## config.mk

```make
export PLATFORM = ihp-sg13g2
export DESIGN_NAME = fir_result_capture
export DESIGN_NICKNAME = d
export VERILOG_FILES = /design/src/rtl/fir_cap_pkg.sv /design/src/rtl/fir_cap_mem.sv /design/src/rtl/fir_result_capture.sv
export SDC_FILE = /design/constraint.sdc
export NUM_CORES = 1
export LEC_CHECK = 0
export BUFFER_PORTS_ARGS = -buffer_cell sg13g2_buf_2
export CORE_MARGIN = 25
export CORE_UTILIZATION = 30
export CTS_BUF_LIST = sg13g2_buf_4 sg13g2_buf_8
export DETAILED_ROUTE_END_ITERATION = 16
export GPL_TIMING_DRIVEN = 0
export SYNTH_ARGS = -nofsm -noshare
export SYNTH_HDL_FRONTEND = slang
export SYNTH_SLANG_ARGS = --single-unit
export TNS_END_PERCENT = 1
```

## constraint.sdc

```tcl
create_clock -name i_clk -period 2.04 [get_ports i_clk]
set_clock_uncertainty 0.2 [all_clocks]
set_input_delay 0.102 -clock i_clk [delete_from_list [all_inputs] [get_ports i_clk]]
set_output_delay 0.102 -clock i_clk [all_outputs]
set_load 0.02 [all_outputs]
```

## src/rtl/fir_cap_pkg.sv

```systemverilog
// Shared types and constants for the fir_filter result capture block.
// FIR_CAP_TSTAMP_EN (optional) enables the trigger timestamp in fir_result_capture.
package fir_cap_pkg;

  localparam int CAP_DATA_W = 10;
  localparam int TSTAMP_W   = 16;

  typedef enum logic [1:0] {
    IDLE    = 2'd0,
    ARMED   = 2'd1,
    CAPTURE = 2'd2,
    DONE    = 2'd3
  } cap_state_e;

endpackage

```

## src/rtl/fir_cap_mem.sv

```systemverilog
// Capture window storage: DEPTH x DATA_W registers, synchronous write and
// asynchronous read so readout data is available in the same cycle as the pointer.
module fir_cap_mem
  import fir_cap_pkg::*;
#(
  parameter int DATA_W = CAP_DATA_W,
  parameter int DEPTH  = 16,
  parameter int AW     = $clog2(DEPTH)
) (
  input  logic              i_clk,
  input  logic              i_we,
  input  logic [AW-1:0]     i_waddr,
  input  logic [DATA_W-1:0] i_wdata,
  input  logic [AW-1:0]     i_raddr,
  output logic [DATA_W-1:0] o_rdata
);

  logic [DATA_W-1:0] mem_q [DEPTH];

  // No reset on the array: contents are only meaningful after a completed capture.
  always_ff @(posedge i_clk) begin
    if (i_we) begin
      mem_q[i_waddr] <= i_wdata;
    end
  end

  assign o_rdata = mem_q[i_raddr];

endmodule

```

## src/rtl/fir_result_capture.sv

```systemverilog
// Arms on command, triggers when the filter result reaches a threshold, records DEPTH
// samples and plays them back over valid/ready. FIR_CAP_TSTAMP_EN adds o_trig_time.
module fir_result_capture
  import fir_cap_pkg::*;
#(
  parameter int DATA_W = CAP_DATA_W,
  parameter int DEPTH  = 16,
  parameter int CNT_W  = $clog2(DEPTH) + 1
) (
  input  logic              i_clk,
  input  logic              i_rst_n,
  input  logic [DATA_W-1:0] i_result,
  input  logic              i_arm,
  input  logic [DATA_W-1:0] i_thresh,
  input  logic              i_abort,
  output logic [DATA_W-1:0] o_rd_data,
  output logic              o_rd_valid,
  input  logic              i_rd_ready,
  output logic              o_armed,
  output logic              o_busy,
  output logic              o_done,
  output logic [CNT_W-1:0]  o_count
`ifdef FIR_CAP_TSTAMP_EN
  ,
  output logic [TSTAMP_W-1:0] o_trig_time
`endif
);

  localparam int AW = CNT_W - 1;

  cap_state_e        state_q, state_d;
  logic [AW-1:0]     wr_ptr_q, wr_ptr_d;
  logic [AW-1:0]     rd_ptr_q, rd_ptr_d;
  logic [CNT_W-1:0]  count_q, count_d;
  logic              armed_q, busy_q, done_q, rd_valid_q;
  logic              we;
  logic              trig;
  logic              rd_xfer;
  logic [DATA_W-1:0] mem_rdata;

  assign trig    = (state_q == ARMED) && !i_abort && (i_result >= i_thresh);
  assign rd_xfer = rd_valid_q && i_rd_ready;

  // Abort overrides everything; the last write leaves wr_ptr at DEPTH-1 so it never wraps.
  always_comb begin
    state_d  = state_q;
    wr_ptr_d = wr_ptr_q;
    rd_ptr_d = rd_ptr_q;
    count_d  = count_q;
    we       = 1'b0;
    if (i_abort) begin
      state_d  = IDLE;
      wr_ptr_d = '0;
      rd_ptr_d = '0;
      count_d  = '0;
    end else begin
      case (state_q)
        IDLE: begin
          if (i_arm) begin
            state_d = ARMED;
          end
        end
        ARMED: begin
          if (trig) begin
            we       = 1'b1;
            state_d  = CAPTURE;
            wr_ptr_d = AW'(1);
            count_d  = CNT_W'(1);
          end
        end
        CAPTURE: begin
          we      = 1'b1;
          count_d = count_q + CNT_W'(1);
          if (count_q == CNT_W'(DEPTH - 1)) begin
            state_d = DONE;
          end else begin
            wr_ptr_d = wr_ptr_q + AW'(1);
          end
        end
        DONE: begin
          if (rd_xfer) begin
            count_d  = count_q - CNT_W'(1);
            rd_ptr_d = rd_ptr_q + AW'(1);
            if (count_q == CNT_W'(1)) begin
              state_d  = IDLE;
              wr_ptr_d = '0;
              rd_ptr_d = '0;
            end
          end
        end
        default: begin
          state_d = IDLE;
        end
      endcase
    end
  end

  // Status flags are decoded from the next state so they line up with state_q.
  always_ff @(posedge i_clk or negedge i_rst_n) begin
    if (!i_rst_n) begin
      state_q    <= IDLE;
      wr_ptr_q   <= '0;
      rd_ptr_q   <= '0;
      count_q    <= '0;
      armed_q    <= 1'b0;
      busy_q     <= 1'b0;
      done_q     <= 1'b0;
      rd_valid_q <= 1'b0;
    end else begin
      state_q    <= state_d;
      wr_ptr_q   <= wr_ptr_d;
      rd_ptr_q   <= rd_ptr_d;
      count_q    <= count_d;
      armed_q    <= (state_d == ARMED);
      busy_q     <= (state_d == ARMED) || (state_d == CAPTURE);
      done_q     <= (state_d == DONE);
      rd_valid_q <= (state_d == DONE);
    end
  end

  fir_cap_mem #(
    .DATA_W (DATA_W),
    .DEPTH  (DEPTH),
    .AW     (AW)
  ) u_mem (
    .i_clk   (i_clk),
    .i_we    (we),
    .i_waddr (wr_ptr_q),
    .i_wdata (i_result),
    .i_raddr (rd_ptr_q),
    .o_rdata (mem_rdata)
  );

  assign o_rd_data  = rd_valid_q ? mem_rdata : '0;
  assign o_rd_valid = rd_valid_q;
  assign o_armed    = armed_q;
  assign o_busy     = busy_q;
  assign o_done     = done_q;
  assign o_count    = count_q;

`ifdef FIR_CAP_TSTAMP_EN
  logic [TSTAMP_W-1:0] cyc_q;
  logic [TSTAMP_W-1:0] trig_time_q;

  // Free-running cycle counter; its pre-increment value is latched on the trigger edge.
  always_ff @(posedge i_clk or negedge i_rst_n) begin
    if (!i_rst_n) begin
      cyc_q       <= '0;
      trig_time_q <= '0;
    end else begin
      cyc_q <= cyc_q + TSTAMP_W'(1);
      if (trig) begin
        trig_time_q <= cyc_q;
      end
    end
  end

  assign o_trig_time = trig_time_q;
`endif

endmodule

```

## ihp-sg13g2_excerpts/config.mk

```make
# Some lines of ihp-sg13g2/config.mk
# The design's config.mk overrides what is set with ?=.
export DONT_USE_CELLS += \
sg13g2_lgcp_1 \
sg13g2_sighold \
sg13g2_slgcp_1 \
sg13g2_dfrbp_2
export MIN_ROUTING_LAYER    ?= Metal2
export MAX_ROUTING_LAYER    ?= Metal5
```

## ihp-sg13g2_excerpts/tech.lef

```lef
# Some lines of ihp-sg13g2/lef/sg13g2_tech.lef
LAYER Metal1
  TYPE ROUTING ;
  DIRECTION HORIZONTAL ;
  PITCH 0.42 ;
  WIDTH 0.16 ;
END Metal1
LAYER Metal2
  TYPE ROUTING ;
  DIRECTION VERTICAL ;
  PITCH 0.48 ;
  WIDTH 0.20 ;
END Metal2
LAYER Metal3
  TYPE ROUTING ;
  DIRECTION HORIZONTAL ;
  PITCH 0.42 ;
  WIDTH 0.20 ;
END Metal3
LAYER Metal4
  TYPE ROUTING ;
  DIRECTION VERTICAL ;
  PITCH 0.48 ;
  WIDTH 0.20 ;
END Metal4
LAYER Metal5
  TYPE ROUTING ;
  DIRECTION HORIZONTAL ;
  PITCH 0.42 ;
  WIDTH 0.20 ;
END Metal5
# Some lines of ihp-sg13g2/lef/sg13g2_stdcell.lef
SITE CoreSite
  CLASS CORE ;
  SIZE 0.48 BY 3.78 ;
END CoreSite
```

## ihp-sg13g2_excerpts/setRC.tcl

```tcl
# Some lines of ihp-sg13g2/setRC.tcl
# Resistance in kohm and capacitance in pF, per um of wire. Final timing uses extracted values instead.
set_layer_rc -layer Metal2 -resistance 2.53519E-03 -capacitance 1.69121E-04
set_layer_rc -layer Metal3 -resistance 1.54329E-03 -capacitance 1.82832E-04
set_layer_rc -layer Metal4 -resistance 6.31424E-04 -capacitance 1.66454E-04
set_layer_rc -layer Metal5 -resistance 6.84051E-04 -capacitance 8.57431E-05
set_wire_rc -signal -resistance 2.07259E-03 -capacitance 1.73072E-04
set_wire_rc -clock -resistance 2.48603E-03 -capacitance 1.44812E-04
```

## ihp-sg13g2_excerpts/cells.lib

```liberty
/* Parts of the Liberty data used for synthesis and timing (excerpt, values as in the source). It
   holds, for a selection of cell families, the type with the most total area after synthesis of the
   first run. Some cells of the worst setup path after synthesis of the first run are included. Some
   of that path's arcs have their delay table, with only the index points near the path's slews and
   loads. Where several tables fit an arc's edges, the slowest sets its delay; tables that set no
   delay on this path are left out. Other cells, attributes and tables are omitted. */
/* ihp-sg13g2/lib/sg13g2_stdcell_typ_1p20V_25C.lib */
library (sg13g2_stdcell_typ_1p20V_25C) {
  delay_model : table_lookup;
  capacitive_load_unit (1,pf);
  leakage_power_unit : "1pW";
  time_unit : "1ns";
  voltage_unit : "1V";
  nom_temperature : 25;
  nom_voltage : 1.2;
  operating_conditions (sg13g2_stdcell_typ_1p20V_25C) {
    process : 1;
    temperature : 25;
    voltage : 1.2;
  }
  lu_table_template (TIMING_DELAY_7x7ds1) {
    variable_1 : input_net_transition;
    variable_2 : total_output_net_capacitance;
  }
  cell (sg13g2_a221oi_1) {
    area : 14.5152;
    cell_leakage_power : 157.856;
    pin (Y) {
      direction : "output";
      function : "!((A1*A2)+(B1*B2)+C1)";
    }
    pin (A1) {
      direction : "input";
      capacitance : 0.00296655;
    }
    pin (A2) {
      direction : "input";
      capacitance : 0.00300247;
    }
    pin (B1) {
      direction : "input";
      capacitance : 0.00292453;
    }
    pin (B2) {
      direction : "input";
      capacitance : 0.00302059;
    }
    pin (C1) {
      direction : "input";
      capacitance : 0.0028559;
    }
  }
  cell (sg13g2_and2_1) {
    area : 9.072;
    pin (X) {
      direction : "output";
      function : "(A*B)";
      timing () {
        related_pin : "B";
        timing_sense : positive_unate;
        timing_type : combinational;
        cell_fall (TIMING_DELAY_7x7ds1) {
          index_1 ("0.0186, 0.0966");
          index_2 ("0.001, 0.0234");
          values ( \
            "0.0614448, 0.117965", \
            "0.0973659, 0.155017" \
          );
        }
      }
    }
    pin (A) {
      direction : "input";
      capacitance : 0.00254256;
    }
    pin (B) {
      direction : "input";
      capacitance : 0.00253612;
    }
  }
  cell (sg13g2_buf_1) {
    area : 7.2576;
    pin (X) {
      direction : "output";
      function : "A";
      timing () {
        related_pin : "A";
        timing_sense : positive_unate;
        timing_type : combinational;
        cell_rise (TIMING_DELAY_7x7ds1) {
          index_1 ("0.0186, 0.0966, 0.174, 0.3294");
          index_2 ("0.001, 0.0234, 0.039, 0.0648, 0.108");
          values ( \
            "0.0497009, 0.115315, 0.158891, 0.230819, 0.350969", \
            "0.0829743, 0.149228, 0.192875, 0.26469, 0.385024", \
            "0.103788, 0.170779, 0.214343, 0.286279, 0.406452", \
            "0.132908, 0.202704, 0.246186, 0.317797, 0.437829" \
          );
        }
      }
    }
    pin (A) {
      direction : "input";
      capacitance : 0.00226339;
    }
  }
  cell (sg13g2_buf_8) {
    area : 23.5872;
    cell_leakage_power : 692.69;
    pin (X) {
      direction : "output";
      function : "A";
    }
    pin (A) {
      direction : "input";
      capacitance : 0.00856578;
    }
  }
  cell (sg13g2_dfrbpq_1) {
    area : 48.9888;
    cell_leakage_power : 510.516;
    pin (Q) {
      direction : "output";
      function : "IQ";
      timing () {
        related_pin : "CLK";
        timing_sense : non_unate;
        timing_type : rising_edge;
        cell_rise (TIMING_DELAY_7x7ds1) {
          index_1 ("0.0186, 0.0966");
          index_2 ("0.001, 0.0234");
          values ( \
            "0.156312, 0.221556", \
            "0.193883, 0.259702" \
          );
        }
      }
    }
    pin (CLK) {
      direction : "input";
      capacitance : 0.00276968;
    }
    pin (D) {
      direction : "input";
      capacitance : 0.00141962;
    }
    pin (RESET_B) {
      direction : "input";
      capacitance : 0.00508666;
    }
    ff (IQ,IQN) {
      clear : "RESET_B'";
      clocked_on : "CLK";
      next_state : "D";
    }
  }
  cell (sg13g2_mux2_1) {
    area : 18.144;
    cell_leakage_power : 246.339;
    pin (X) {
      direction : "output";
      function : "(!S*A0)+(S*A1)";
    }
    pin (A0) {
      direction : "input";
      capacitance : 0.00278055;
    }
    pin (A1) {
      direction : "input";
      capacitance : 0.00288461;
    }
    pin (S) {
      direction : "input";
      capacitance : 0.00505031;
    }
  }
  cell (sg13g2_mux4_1) {
    area : 38.1024;
    pin (X) {
      direction : "output";
      function : "(A0*(!S0*!S1))+(A1*(S0*!S1))+(A2*(!S0*S1))+(A3*(S0*S1))";
      timing () {
        related_pin : "S0";
        timing_sense : negative_unate;
        timing_type : combinational;
        when : "(A2 * !A3 * S1)";
        cell_fall (TIMING_DELAY_7x7ds1) {
          index_1 ("0.174, 0.3294, 0.6408");
          index_2 ("0.001, 0.0234");
          values ( \
            "0.259685, 0.3404", \
            "0.296848, 0.377372", \
            "0.352369, 0.433161" \
          );
        }
      }
    }
    pin (A0) {
      direction : "input";
      capacitance : 0.0027824;
    }
    pin (A1) {
      direction : "input";
      capacitance : 0.00275974;
    }
    pin (A2) {
      direction : "input";
      capacitance : 0.00278105;
    }
    pin (A3) {
      direction : "input";
      capacitance : 0.00284281;
    }
    pin (S0) {
      direction : "input";
      capacitance : 0.00824878;
    }
    pin (S1) {
      direction : "input";
      capacitance : 0.00501805;
    }
  }
}
```

Word level (Yosys, flattened, before mapping). Memories as Yosys holds them, arrays and structs flattened. Cells that the tools add are included. Widths: inputs -> output; s select.

Reductions and logical operators: 12. Magnitude comparators: 1. Equality and inequality tests: 12. Add/subtract/negate cells: 4. Muxes and demuxes: 27.

Operators with widths (number): $mux 4 (9); $mux 5 (3); $pmux 5 s3 (1); $mux 2 (6); $ne 3x3->1 const B (4); $pmux 4 s3 (1); $ge 10x10->1 (1); $mux 10 (1); $add 4x1->4 const B (2); $eq 2x2->1 const B (4); $pmux 2 s4 (1); $add 5x1->5 const B (1); $eq 5x1->1 const B (1); $eq 5x4->1 const B (1); $reduce_and 5->1 (1); $sub 5x1->5 const B (1); $eq 2x1->1 const B (2); $mux 1 (4); $reduce_bool 2->1 (2); $reduce_bool 4->1 (1); $logic_and 1x1->1 (3); $reduce_and 3->1 (1); $logic_not 2->1 (1); $pmux 1 s2 (1); 3 further kinds (3).

Input bits: 25. Word-level logic and storage cells: 64. Memory bits (writable): 160. Memories kept: 1. Register bits: 18.

Memories: u_mem.mem_q (depth 16, width 10, read ports 1, clocked after Yosys merged registers in 0, wr ports 1, RTL line fir_cap_mem.sv:18) `logic [DATA_W-1:0] mem_q [DEPTH];`.

Depth between registers and ports, before layout. Gate-level depths: netlist of the first run.

Depth in word-level cells: 8. Gate-level depth with buffers: 10. Gate-level depth less buffers: 7.

Hierarchy. Synthesis of the first run repeated with hierarchy kept, for this count alone.

Cells, all modules: 660. Area total of the unflattened synthesis: 16029.2 um^2.

Modules (own cells, without submodules): fir_cap_mem (area an instance 13545.6 um^2, cells each 471, times used 1); fir_result_capture (area an instance 2483.6 um^2, cells each 189, times used 1).

Worst setup path before layout of the first run. No wires, ideal clock.

Kind: register to output. Start point: register rd_ptr_q[2]. End point: output o_rd_data[0]. Data required time: 1.738 ns. Path buffers: 2. Arrival time: 1.283 ns. Stages on the path, launching flop included: 6. Setup slack: 0.455 ns. Cell sequence: dfrbpq_1 -> buf_1 -> buf_1 -> mux4_1 -> mux4_1 -> and2_1.

Longest elaborated chain between the ends: 2.

Ends and longest elaborated chain: start: declaration (RTL line fir_result_capture.sv:33) `logic [AW-1:0] rd_ptr_q, rd_ptr_d;`; start signal: assignment (RTL line fir_result_capture.sv:112) `rd_ptr_q <= rd_ptr_d;`; $mem_v2 16x10; $mux 10 (RTL line fir_result_capture.sv:134) `assign o_rd_data = rd_valid_q ? mem_rdata : '0;`; end: declaration (RTL line fir_result_capture.sv:16) `output logic [DATA_W-1:0] o_rd_data,`.

Every way passes these cells.

Worst setup path in the final report of the first run.
Start point: register state_q[1]. End point: memory u_mem.mem_q[1][6] in the netlist's numbering.

Longest elaborated chain between the ends: 8. Elaborated cells between the ends (all ways): 9.

Ends and longest elaborated chain: start: declaration (RTL line fir_result_capture.sv:31) `cap_state_e state_q, state_d;`; start signal: assignment (RTL line fir_result_capture.sv:110) `state_q <= state_d;`; $eq 2x1->1 (RTL line fir_result_capture.sv:41, fir_result_capture.sv:57); $logic_and 1x1->1 (2 in series) (RTL line fir_result_capture.sv:41) `assign trig = (state_q == ARMED) && !i_abort && (i_result >= i_thresh);`; $mux 1 (RTL line fir_result_capture.sv:64) `if (trig) begin`; $pmux 1 s2 * (RTL line fir_result_capture.sv:57) `case (state_q)`; $mux 1 * (RTL line fir_result_capture.sv:51) `if (i_abort) begin`; $mux 1 * (RTL line fir_cap_mem.sv:22) `if (i_we) begin`; $mux 1 (not written as such) * (RTL line fir_cap_mem.sv:23) `mem_q[i_waddr] <= i_wdata;`; end: declaration (RTL line fir_cap_mem.sv:18).

Mark *: on every way between the ends. The rest lies on a longest branch, timed or not.

The excerpt's cells in the synthesized netlist of the first run.
Cells by type: dfrbpq_1 (number 178, total area 8720.0 um^2); mux2_1 (number 177, total area 3211.5 um^2); mux4_1 (number 38, total area 1447.9 um^2); buf_8 (number 17, total area 401.0 um^2); buf_1 (number 39, total area 283.0 um^2); a221oi_1 (number 15, total area 217.7 um^2); and2_1 (number 12, total area 108.9 um^2); types not in the excerpt (27) (number 178, total area 1763.4 um^2); all cells (number 654, total area 16153.4 um^2).

Slew, load and delay along the worst setup path after synthesis of the first run. No wires, ideal clock.

Kind: register to output. Launch clock arrival: 0.0000 ns.

Arc by arc: dfrbpq_1 (arc CLK -> Q, transitions rise -> rise, slew at the input 0.0000 ns, fanout 1, load capacitance 0.0023 pF, cell delay 0.1511 ns, arrival at the output 0.1511 ns); buf_1 (arc A -> X, transitions rise -> rise, slew at the input 0.0221 ns, fanout 7, load capacitance 0.0311 pF, cell delay 0.1384 ns, arrival at the output 0.2895 ns); buf_1 (arc A -> X, transitions rise -> rise, slew at the input 0.1348 ns, fanout 10, load capacitance 0.0983 pF, cell delay 0.3686 ns, arrival at the output 0.6582 ns); mux4_1 (arc S0 -> X, transitions rise -> fall, slew at the input 0.4061 ns, fanout 1, load capacitance 0.0028 pF, cell delay 0.3170 ns, arrival at the output 0.9752 ns); mux4_1 (arc A3 -> X, transitions fall -> fall, slew at the input 0.0460 ns, fanout 1, load capacitance 0.0025 pF, cell delay 0.1877 ns, arrival at the output 1.1629 ns); and2_1 (arc B -> X, transitions fall -> fall, slew at the input 0.0412 ns, fanout 1, load capacitance 0.0200 pF, cell delay 0.1201 ns, arrival at the output 1.2830 ns).

Arrival time: 1.2830 ns. Data required time: 1.7380 ns. Setup slack: 0.4550 ns.

==> flow_summary.ini, run 1 <==
[power_and_ir_drop]
p_leak_nw = 2220
ir_worst_vdd_uv = 5150
power_density_nw_per_um2 = 443
fin_total_pwr_mw = 8.86

[synthesis]
yosysSeqAreaShare_pct = 54.0
synth-simple-area-share_pct = 6.44
synthMuxAreaShare_pct = 28.8
synth_top_cell_by_area = dfrbpq_1
syn-instance-count = 654
yosys-top-cells-area = dfrbpq_1, mux2_1, mux4_1
synth_xor_area_share_pct = 0.359
yosysUniqueCellTypes = 34
ys_seq_elements = 178
synth_area_um2 = 16200
synth_comb_area_leader = multiplexers
synth_top_area_share_pct = 54.0
synth_warnings = 1
syn_avg_cell_area_um2 = 24.7
synth_compound_area_share_pct = 4.41

[outcome]
status = complete, but fails checks
violations = max-fanout violations

[clock_tree]
clock_latency_ps = 310
cts.clk_slew.worst_paths_ps = 30
clkSinkCount = 178
cts_buffer_depth = 3
cts_tree = built
root_buffer = buf_8
htree_levels = 5
cts_buffers = 49

[critical_path]
worst-setup-path-type = flop to flop
critPathLaunch = state_q[1]
crit_required_ps = 2030
regToRegStartpoint = state_q[1]
cp_data_arrival_time_ps = 1960
cp-start-kind = flop
r2r_end = u_mem.mem_q[1][6]
critPathCaptureType = flop
cp_max_fo = 8
reg2reg_depth = 9
r2r_slack_ps = 70
cp-endpoint = u_mem.mem_q[1][6]

[place]
dpl-instance-area_um2 = 18000
routabilityCongestion = 0.445
dp_hpwl_um = 27200
dp_slack_ps = -743
place_inst = 900
portBuffers = 32

[sta]
rsz0062_at_grt = true
setup_viol = 0
setup_tns_ps = 0
slew_viol_final = 0
hold_violations = 0
post-route-min-period_ps = 1970
min_period_over_period_pct = 96.5
tightest_slew_ps = 479
timing.hold.ws_ps = 13.7
drv_fanout = 1
slew_headroom_pct = 80.9
fmax_mhz = 508
setup_ws_ps = 72.0

[floorplan]
die_area_um2 = 79500
start_util_pct = 30.3
core_region_area_um2 = 53300
die_y_um = 282
rows = 61
ios = 44
num_tap_cells = 0
die_width_um = 282

[flow_run]
maxCapViolCount = 0

[layout]
multi_input_area_um2 = 6480
n_antenna_cell = 0
drive_above_1_share_pct = 16.9
syn2layout_area_growth_pct = 23.8
n_fill_cell = 3246
stdcell_area_um2 = 20000
final_cells = 990
nets = 1003
seqCellArea_um2 = 8720
fin_util_pct = 37.5

[hold_path]
min_path_type = primary input to flop
hp-start = i_result[8]

[drt]
wl_per_cell_um = 37.0
drc = 0
vias_per_cell = 6.11
drt_iter0_drc = 350
routed_wl_um = 36600
ant_nets = 0
dr.pass1.iters = 4
vias = 6045

[grt]
antenna_found_initial = 0
grt_overflow = 0
grt_pass1_wl_um = 53100
grt_pass1_vias = 6443
grt_max_degree = 17
grt.total_usage_pct = 6.09
-- state kept, by name (all words and copies together) (netlist names) --
name and cells:
o_armed 1, o_busy 1, o_count 5, o_rd_valid 1, rd_ptr_q 4, state_q 2
u_mem.mem_q 160, wr_ptr_q 4
-- cell families (layout without fill, tap and decap cells) --
family,after synthesis,in the layout
compound gates,65,65
xor+xnor,4,4
buf+inv,85,262
flops,178,178
mux,215,215
other cells,1,160
simple gates,106,106
-- timing repair --
item                       CTS  global route
resized for setup           53            26
setup endpoints to repair  140           120
pin swaps                    3             4
setup buffers                2             0
hold endpoints to repair    74             2
hold buffers                25             1
-- layout by cell type (no fill, tap or decap), types with 2 or more instances in the layout --
master	netlist	layout
buf_1	39	56
or2_1	4	4
o21ai_1	19	19
nor2b_1	7	7
nor3_1	6	6
and2_1	12	12
nor4_1	2	2
a22oi_1	5	5
buf_8	17	80
nand2_1	22	21
a21oi_1	17	16
nand2b_1	8	8
buf_2	8	56
inv_1	15	29
dfrbpq_1	178	178
dlygate4sd3_1	0	26
nand3_1	6	6
mux2_1	177	177
or3_1	2	2
nor4_2	3	3
a21o_1	9	9
tiehi	1	160
buf_4	5	14
mux4_1	38	38
xnor2_1	3	3
nor2_1	15	14
nor3_2	9	9
nand4_1	4	4
nand3b_1	3	3
a221oi_1	15	15
-- Yosys cell counts, drive strengths merged --
library cell	number
mux2	177
or3	2
xnor2	3
a21oi	17
and3	1
a21o	9
buf	70
nand3	6
nor2	15
a22oi	5
or2	4
dfrbpq	178
nand2	22
nand3b	3
nand2b	8
nand4	4
nor4	5
xor2	1
tiehi	1
inv	15
o21ai	19
and2	12
a221oi	15
and4	1
nor3	15
nor2b	8
mux4	38
-- how the worst min path moves through the flow --
stage | to | slack, ps | cells past startpoint
after detailed placement | rd_ptr_q[3] | 30 | 2
after global routing | u_mem.mem_q[9][7] | 0.3 | 3
after global placement | rd_ptr_q[3] | 40 | 2
final | u_mem.mem_q[5][8] | 10 | 4
after floorplan | o_armed | -1 | 0
after CTS | u_mem.mem_q[9][7] | 0.6 | 3
-- area by class of cell --
type,instances,area share (%)
plain buffers,69,4.41
multi-input cells,390,32.4
clock inverters,14,0.381
inverters,15,0.408
tie cells,160,5.81
repair buffers,115,7.19
clock buffers,49,5.78
flip-flops and latches,178,43.6
-- metal layers --
layer	wire length (um)	GRT usage, %	share of wire, %	vias up
Metal5	0	0	0	-
Metal4	951	0.175	2.6	0
Metal3	16400	9.93	45	109
Metal2	19300	14.7	53	2869
Metal1	-	-	-	3067
-- worst max-delay path, cell delays in order (launching register included) --
cell and delay [ps]:
dfrbpq_1 180, buf_8 80, or2_1 100, buf_2 80, o21ai_1 240, o21ai_1 180, nor4_1 210, buf_2 200
buf_4 190, mux2_1 180
-- report_power, final --
| part | switching [mW] | internal, mW | total, mW |
|---|---|---|---|
| combinational | 0.314 | 0.427 | 0.741 |
| clock | 1.08 | 1.78 | 2.86 |
| sequential | 0.107 | 5.16 | 5.27 |
Note: power is estimated with default switching activity, not from simulation.
==> run 2, diff against run 1 <==
--- a/config.mk
+++ b/config.mk
@@ -5,12 +5,13 @@
 export SDC_FILE = /design/constraint.sdc
 export NUM_CORES = 1
 export LEC_CHECK = 0
-export BUFFER_PORTS_ARGS = -buffer_cell sg13g2_buf_2
+export BUFFER_PORTS_ARGS = -buffer_cell sg13g2_buf_4
 export CORE_MARGIN = 25
 export CORE_UTILIZATION = 30
 export CTS_BUF_LIST = sg13g2_buf_4 sg13g2_buf_8
 export DETAILED_ROUTE_END_ITERATION = 16
 export GPL_TIMING_DRIVEN = 0
+export SKIP_CTS_REPAIR_TIMING = 1
 export SYNTH_ARGS = -nofsm -noshare
 export SYNTH_HDL_FRONTEND = slang
 export SYNTH_SLANG_ARGS = --single-unit
==> run 2 against run 1 <==
The run still ends with max-fanout violations unresolved. Largest power group unchanged. Critical path type is now primary input to flop. Utilization hardly changed. Flip-flop and latch count stayed put. Sequential power hardly changed. Largest cell class unchanged. Critical path depth is 4 higher. Design area is 0.10% higher.
==> flow_summary.ini, run 2 (synthesized netlist as in run 1, its figures left out) <==
[place]
dp_hpwl_um = 26800
dpl-instance-area_um2 = 18200
place_inst = 900
portBuffers = 32
routabilityCongestion = 0.445

[power_and_ir_drop]
p_leak_nw = 2220
power_density_nw_per_um2 = 444
ir_worst_vdd_uv = 4040

[floorplan]
num_tap_cells = 0
die_area_um2 = 79500
ios = 44
die_width_um = 282
core_region_area_um2 = 53300
die_y_um = 282
rows = 61
start_util_pct = 30.3

[grt]
grt_overflow = 0
grt_pass1_vias = 6276
grt_max_degree = 17
antenna_found_initial = 0
grt.total_usage_pct = 5.87
grt_pass1_wl_um = 51300

[layout]
final_cells = 986
stdcell_area_um2 = 20000
largest_register_ff_count = 160
seqCellArea_um2 = 8720
final_common_cell = mux2_1
nets = 999
n_fill_cell = 3238
drive_above_1_share_pct = 16.6
syn2layout_area_growth_pct = 23.9
final_cell_mix = mux2_1, dfrbpq_1, tiehi
multi_input_area_um2 = 6470
regMostFlops = u_mem.mem_q
n_antenna_cell = 0

[sta]
slew_viol_final = 0
setup_viol = 0
rsz0062_at_grt = false
hold_violations = 0
timing.hold.ws_ps = 3.06
slew_headroom_pct = 80.0
tightest_slew_ps = 502
fmax_mhz = 515
min_period_over_period_pct = 95.2
drv_fanout = 1
post-route-min-period_ps = 1940

[critical_path]
cpMaxStageDelayCell = a221oi_1
r2r_slack_ps = 140
cp_top_family = compound AO/OA/AOI/OAI gates
cp_slowest_stage_delay_ps = 440
r2r_end = u_mem.mem_q[3][7]
critPathCaptureType = flop
reg2reg_depth = 10
crit_top_cell = buf_4
cp_num_buf_inv = 6
path_depth = 13
crit_required_ps = 2030
cp_max_fo = 8
cp-start-kind = primary input
regToRegStartpoint = state_q[1]
worstPathCellList = buf_16 -> buf_4 -> nand2b_1 -> o21ai_1 -> a221oi_1 -> nor3_2 -> o21ai_1 -> buf_4 -> buf_4 -> nor3_2 -> buf_8 -> buf_4 -> mux2_1
cp_data_arrival_time_ps = 1930
worst-setup-path-type = primary input to flop

[hold_path]
whs_path_depth = 3
whs_endpoint = u_mem.mem_q[11][9]
min_path_type = primary input to flop
hp-start = i_result[9]

[clock_tree]
cts_buffer_depth = 3
cts.clk_slew.worst_paths_ps = 30
clkSinkCount = 178
clock_latency_ps = 300
root_buffer = buf_8
cts_buffers = 49
htree_levels = 5
cts_tree = built

[drt]
ant_nets = 0
wl_per_cell_um = 36.7
vias_per_cell = 6.10
dr.pass1.iters = 4
drc = 0
vias = 6018
routed_wl_um = 36200
drt_iter0_drc = 314

[outcome]
violations = max-fanout violations
status = complete, but fails checks

[flow_run]
maxCapViolCount = 0
run 2: cell types whose count changed in the layout (fill, tap and decap cells not counted), sizes merged:
| cell | previous run | this run |
|---|---|---|
| buf | 207 | 206 |
| dlygate4sd3 | 26 | 23 |
run 2: cell type report:
type	count	area share (%)
clock buffer	49	5.77
timing repair buffer	112	7.34
inverter	15	0.408
sequential	178	43.6
buffer	68	4.37
tie	160	5.80
multi-input combinational	390	32.3
clock inverter	14	0.381
run 2: tightest hold or removal path, cell delays in order:
cell and delay, ps:
buf_8 60, buf_1 160, mux2_1 150
run 2: through the flow:
stage / util [%] / setup TNS [ps] / power, mW / worst slack, ps
floorplan: - / 0 / 5.81 / 455
global placement: 33.3 / -14.4 / 5.97 / -14.4
detailed placement: 34.1 / -76130 / 6.01 / -708
CTS: 36.4 / -31840 / 8.85 / -479
global route: 37.5 / 0 / 9.13 / 8.52
finish: 37.5 / 0 / 8.88 / 97.7
run 2: power breakdown:
group	switching, mW	internal, mW
registers	0.112	5.16
logic	0.309	0.433
clock network	1.08	1.78
total	1.50	7.37
run 2: how the worst max path moves through the flow:
stage | start | to | slack [ps]
2_1_floorplan | rd_ptr_q[2] | o_rd_data[0] | 460
3_3_place_gp | rd_ptr_q[2] | o_rd_data[7] | -10
3_5_place_dp | i_result[2] | u_mem.mem_q[0][6] | -710
4_1_cts | rd_ptr_q[2] | o_rd_data[7] | -480
5_1_grt | rd_ptr_q[2] | o_rd_data[7] | 9
6_report | i_result[2] | u_mem.mem_q[4][4] | 100
run 2: layer usage:
metal	up-vias	GRT usage, %	share of wire, %	wire (um)
Metal1	3061	-	-	-
Metal2	2851	14.4	52	19000
Metal3	106	9.44	45	16200
Metal4	0	0.181	2.9	1040
Metal5	-	0	0	0
==> run 3, diff against run 2 <==
--- a/config.mk
+++ b/config.mk
@@ -11,6 +11,7 @@
 export CTS_BUF_LIST = sg13g2_buf_4 sg13g2_buf_8
 export DETAILED_ROUTE_END_ITERATION = 16
 export GPL_TIMING_DRIVEN = 0
+export PLACE_DENSITY = 0.55
 export SKIP_CTS_REPAIR_TIMING = 1
 export SYNTH_ARGS = -nofsm -noshare
 export SYNTH_HDL_FRONTEND = slang
==> run 3 against run 2 <==
The flow still finishes with violations (max-fanout violations). Sequential power is essentially flat. Die area is the same. Power is 0.23% lower. Register-to-register slack improved by 20 ps. Clock-buffer cell count is the same. Wire length up 2.6%. Sequential share of layout area barely moved. Critical path depth is 7 lower. Largest cell class unchanged. Highest routed layer unchanged.
==> flow_summary.ini, run 3 (synthesized netlist as in run 1, its figures left out) <==
[sta]
min_period_over_period_pct = 95.4
post-route-min-period_ps = 1950
slew_viol_final = 0
setup_viol = 0
fmax_mhz = 514
setup_tns_ps = 0
tightest_slew_ps = 529
hold_violations = 0
drv_fanout = 1
rsz0062_at_grt = true
slew_headroom_pct = 78.9
setup_ws_ps = 94.4
timing.hold.ws_ps = 2.10

[grt]
grt_pass1_vias = 6373
grt_pass1_wl_um = 53000
grt.total_usage_pct = 6.14
grt_overflow = 0
grt_max_degree = 17
antenna_found_initial = 1

[drt]
ant_nets = 0
metal2_length_um = 19400
metal3_length_um = 17100
drt_iter0_drc = 265
vias = 5864
dr.pass1.iters = 4
drc = 0
wl_per_cell_um = 37.7
vias_per_cell = 5.95
routed_wl_um = 37200
wl_metal4_um = 588

[place]
portBuffers = 32
dp_hpwl_um = 27300
routabilityCongestion = 0.445
dp_slack_ps = -812

[critical_path]
worst-setup-path-type = flop to primary output
worstPathCellList = buf_2 -> buf_4 -> mux4_1 -> mux4_1 -> and2_1 -> buf_4
critPathCaptureType = primary output
cp-start-kind = flop
cp_slowest_stage_delay_ps = 280
cp_data_arrival_time_ps = 1640
cpMaxStageDelayCell = mux4_1
cp_max_fo = 8
crit_required_ps = 1740

[layout]
largest_register_ff_count = 160
fin_util_pct = 37.5
nets = 998
final_cell_mix = mux2_1, dfrbpq_1, tiehi
regMostFlops = u_mem.mem_q
drive_above_1_share_pct = 17.5
n_antenna_cell = 0
final_common_cell = mux2_1
syn2layout_area_growth_pct = 24.0

[clock_tree]
root_buffer = buf_8
cts.clk_slew.worst_paths_ps = 30
cts_tree = built
cts_buffer_depth = 3
cts_buffers = 49
htree_levels = 5
clkSinkCount = 178
clock_latency_ps = 310

[floorplan]
num_tap_cells = 0
die_width_um = 282
rows = 61
start_util_pct = 30.3
ios = 44
die_area_um2 = 79500
core_region_area_um2 = 53300
die_y_um = 282

[power_and_ir_drop]
fin_total_pwr_mw = 8.86
ir_worst_vdd_uv = 3630
p_leak_nw = 2210
power_density_nw_per_um2 = 442

[outcome]
violations = max-fanout violations
status = complete, but fails checks

[hold_path]
min_path_type = primary input to flop

[flow_run]
maxCapViolCount = 0
## run 3: power by group
part           switching [mW]  internal, mW  total [mW]
clock                    1.07          1.78        2.85
sequential              0.105          5.16        5.26
combinational           0.313         0.430       0.744
total                    1.49          7.37        8.86
## run 3: final timing paths
kind | depth (start not counted) | slack, ps | to | startpoint
max | 6 | 90 | o_rd_data[7] | rd_ptr_q[2]
min | 4 | 2 | u_mem.mem_q[5][2] | i_result[2]
max reg2reg | 11 | 160 | u_mem.mem_q[0][6] | state_q[1]
min reg2reg | 1 | 120 | u_mem.mem_q[3][5] | u_mem.mem_q[3][5]
max in group asynchronous | 4 | 1040 | rd_ptr_q[0] | i_rst_n
min in group asynchronous | 3 | 290 | wr_ptr_q[3] | i_rst_n
## run 3: metrics by stage
step / area [um2] / cells
floorplan: 17300 / 813
global placement: 17800 / 845
detailed placement: 18200 / 901
CTS: 19400 / 964
global route: 20000 / 985
finish: 20000 / 985
## run 3: final cells by class
class,count,area (um2)
fill,3289,33300
sequential,178,8720
multi-input combinational,390,6490
timing repair buffer,111,1450
tie,160,1160
clock buffer,49,1160
buffer,68,885
inverter,15,81.6
clock inverter,14,76.2
## run 3: worst max-delay path, delay by kind of cell, from the launching register on
kind          cells  cell delay, ps
mux               2             490
buf+inv           3             480
flops             1             270
simple gates      1              90
## run 3: routing by layer
metal / GRT usage, % / part of all wire [%]
Metal4: 0.0691 / 1.6
Metal2: 14.5 / 52
Metal3: 10.4 / 46
Metal5: 0 / 0
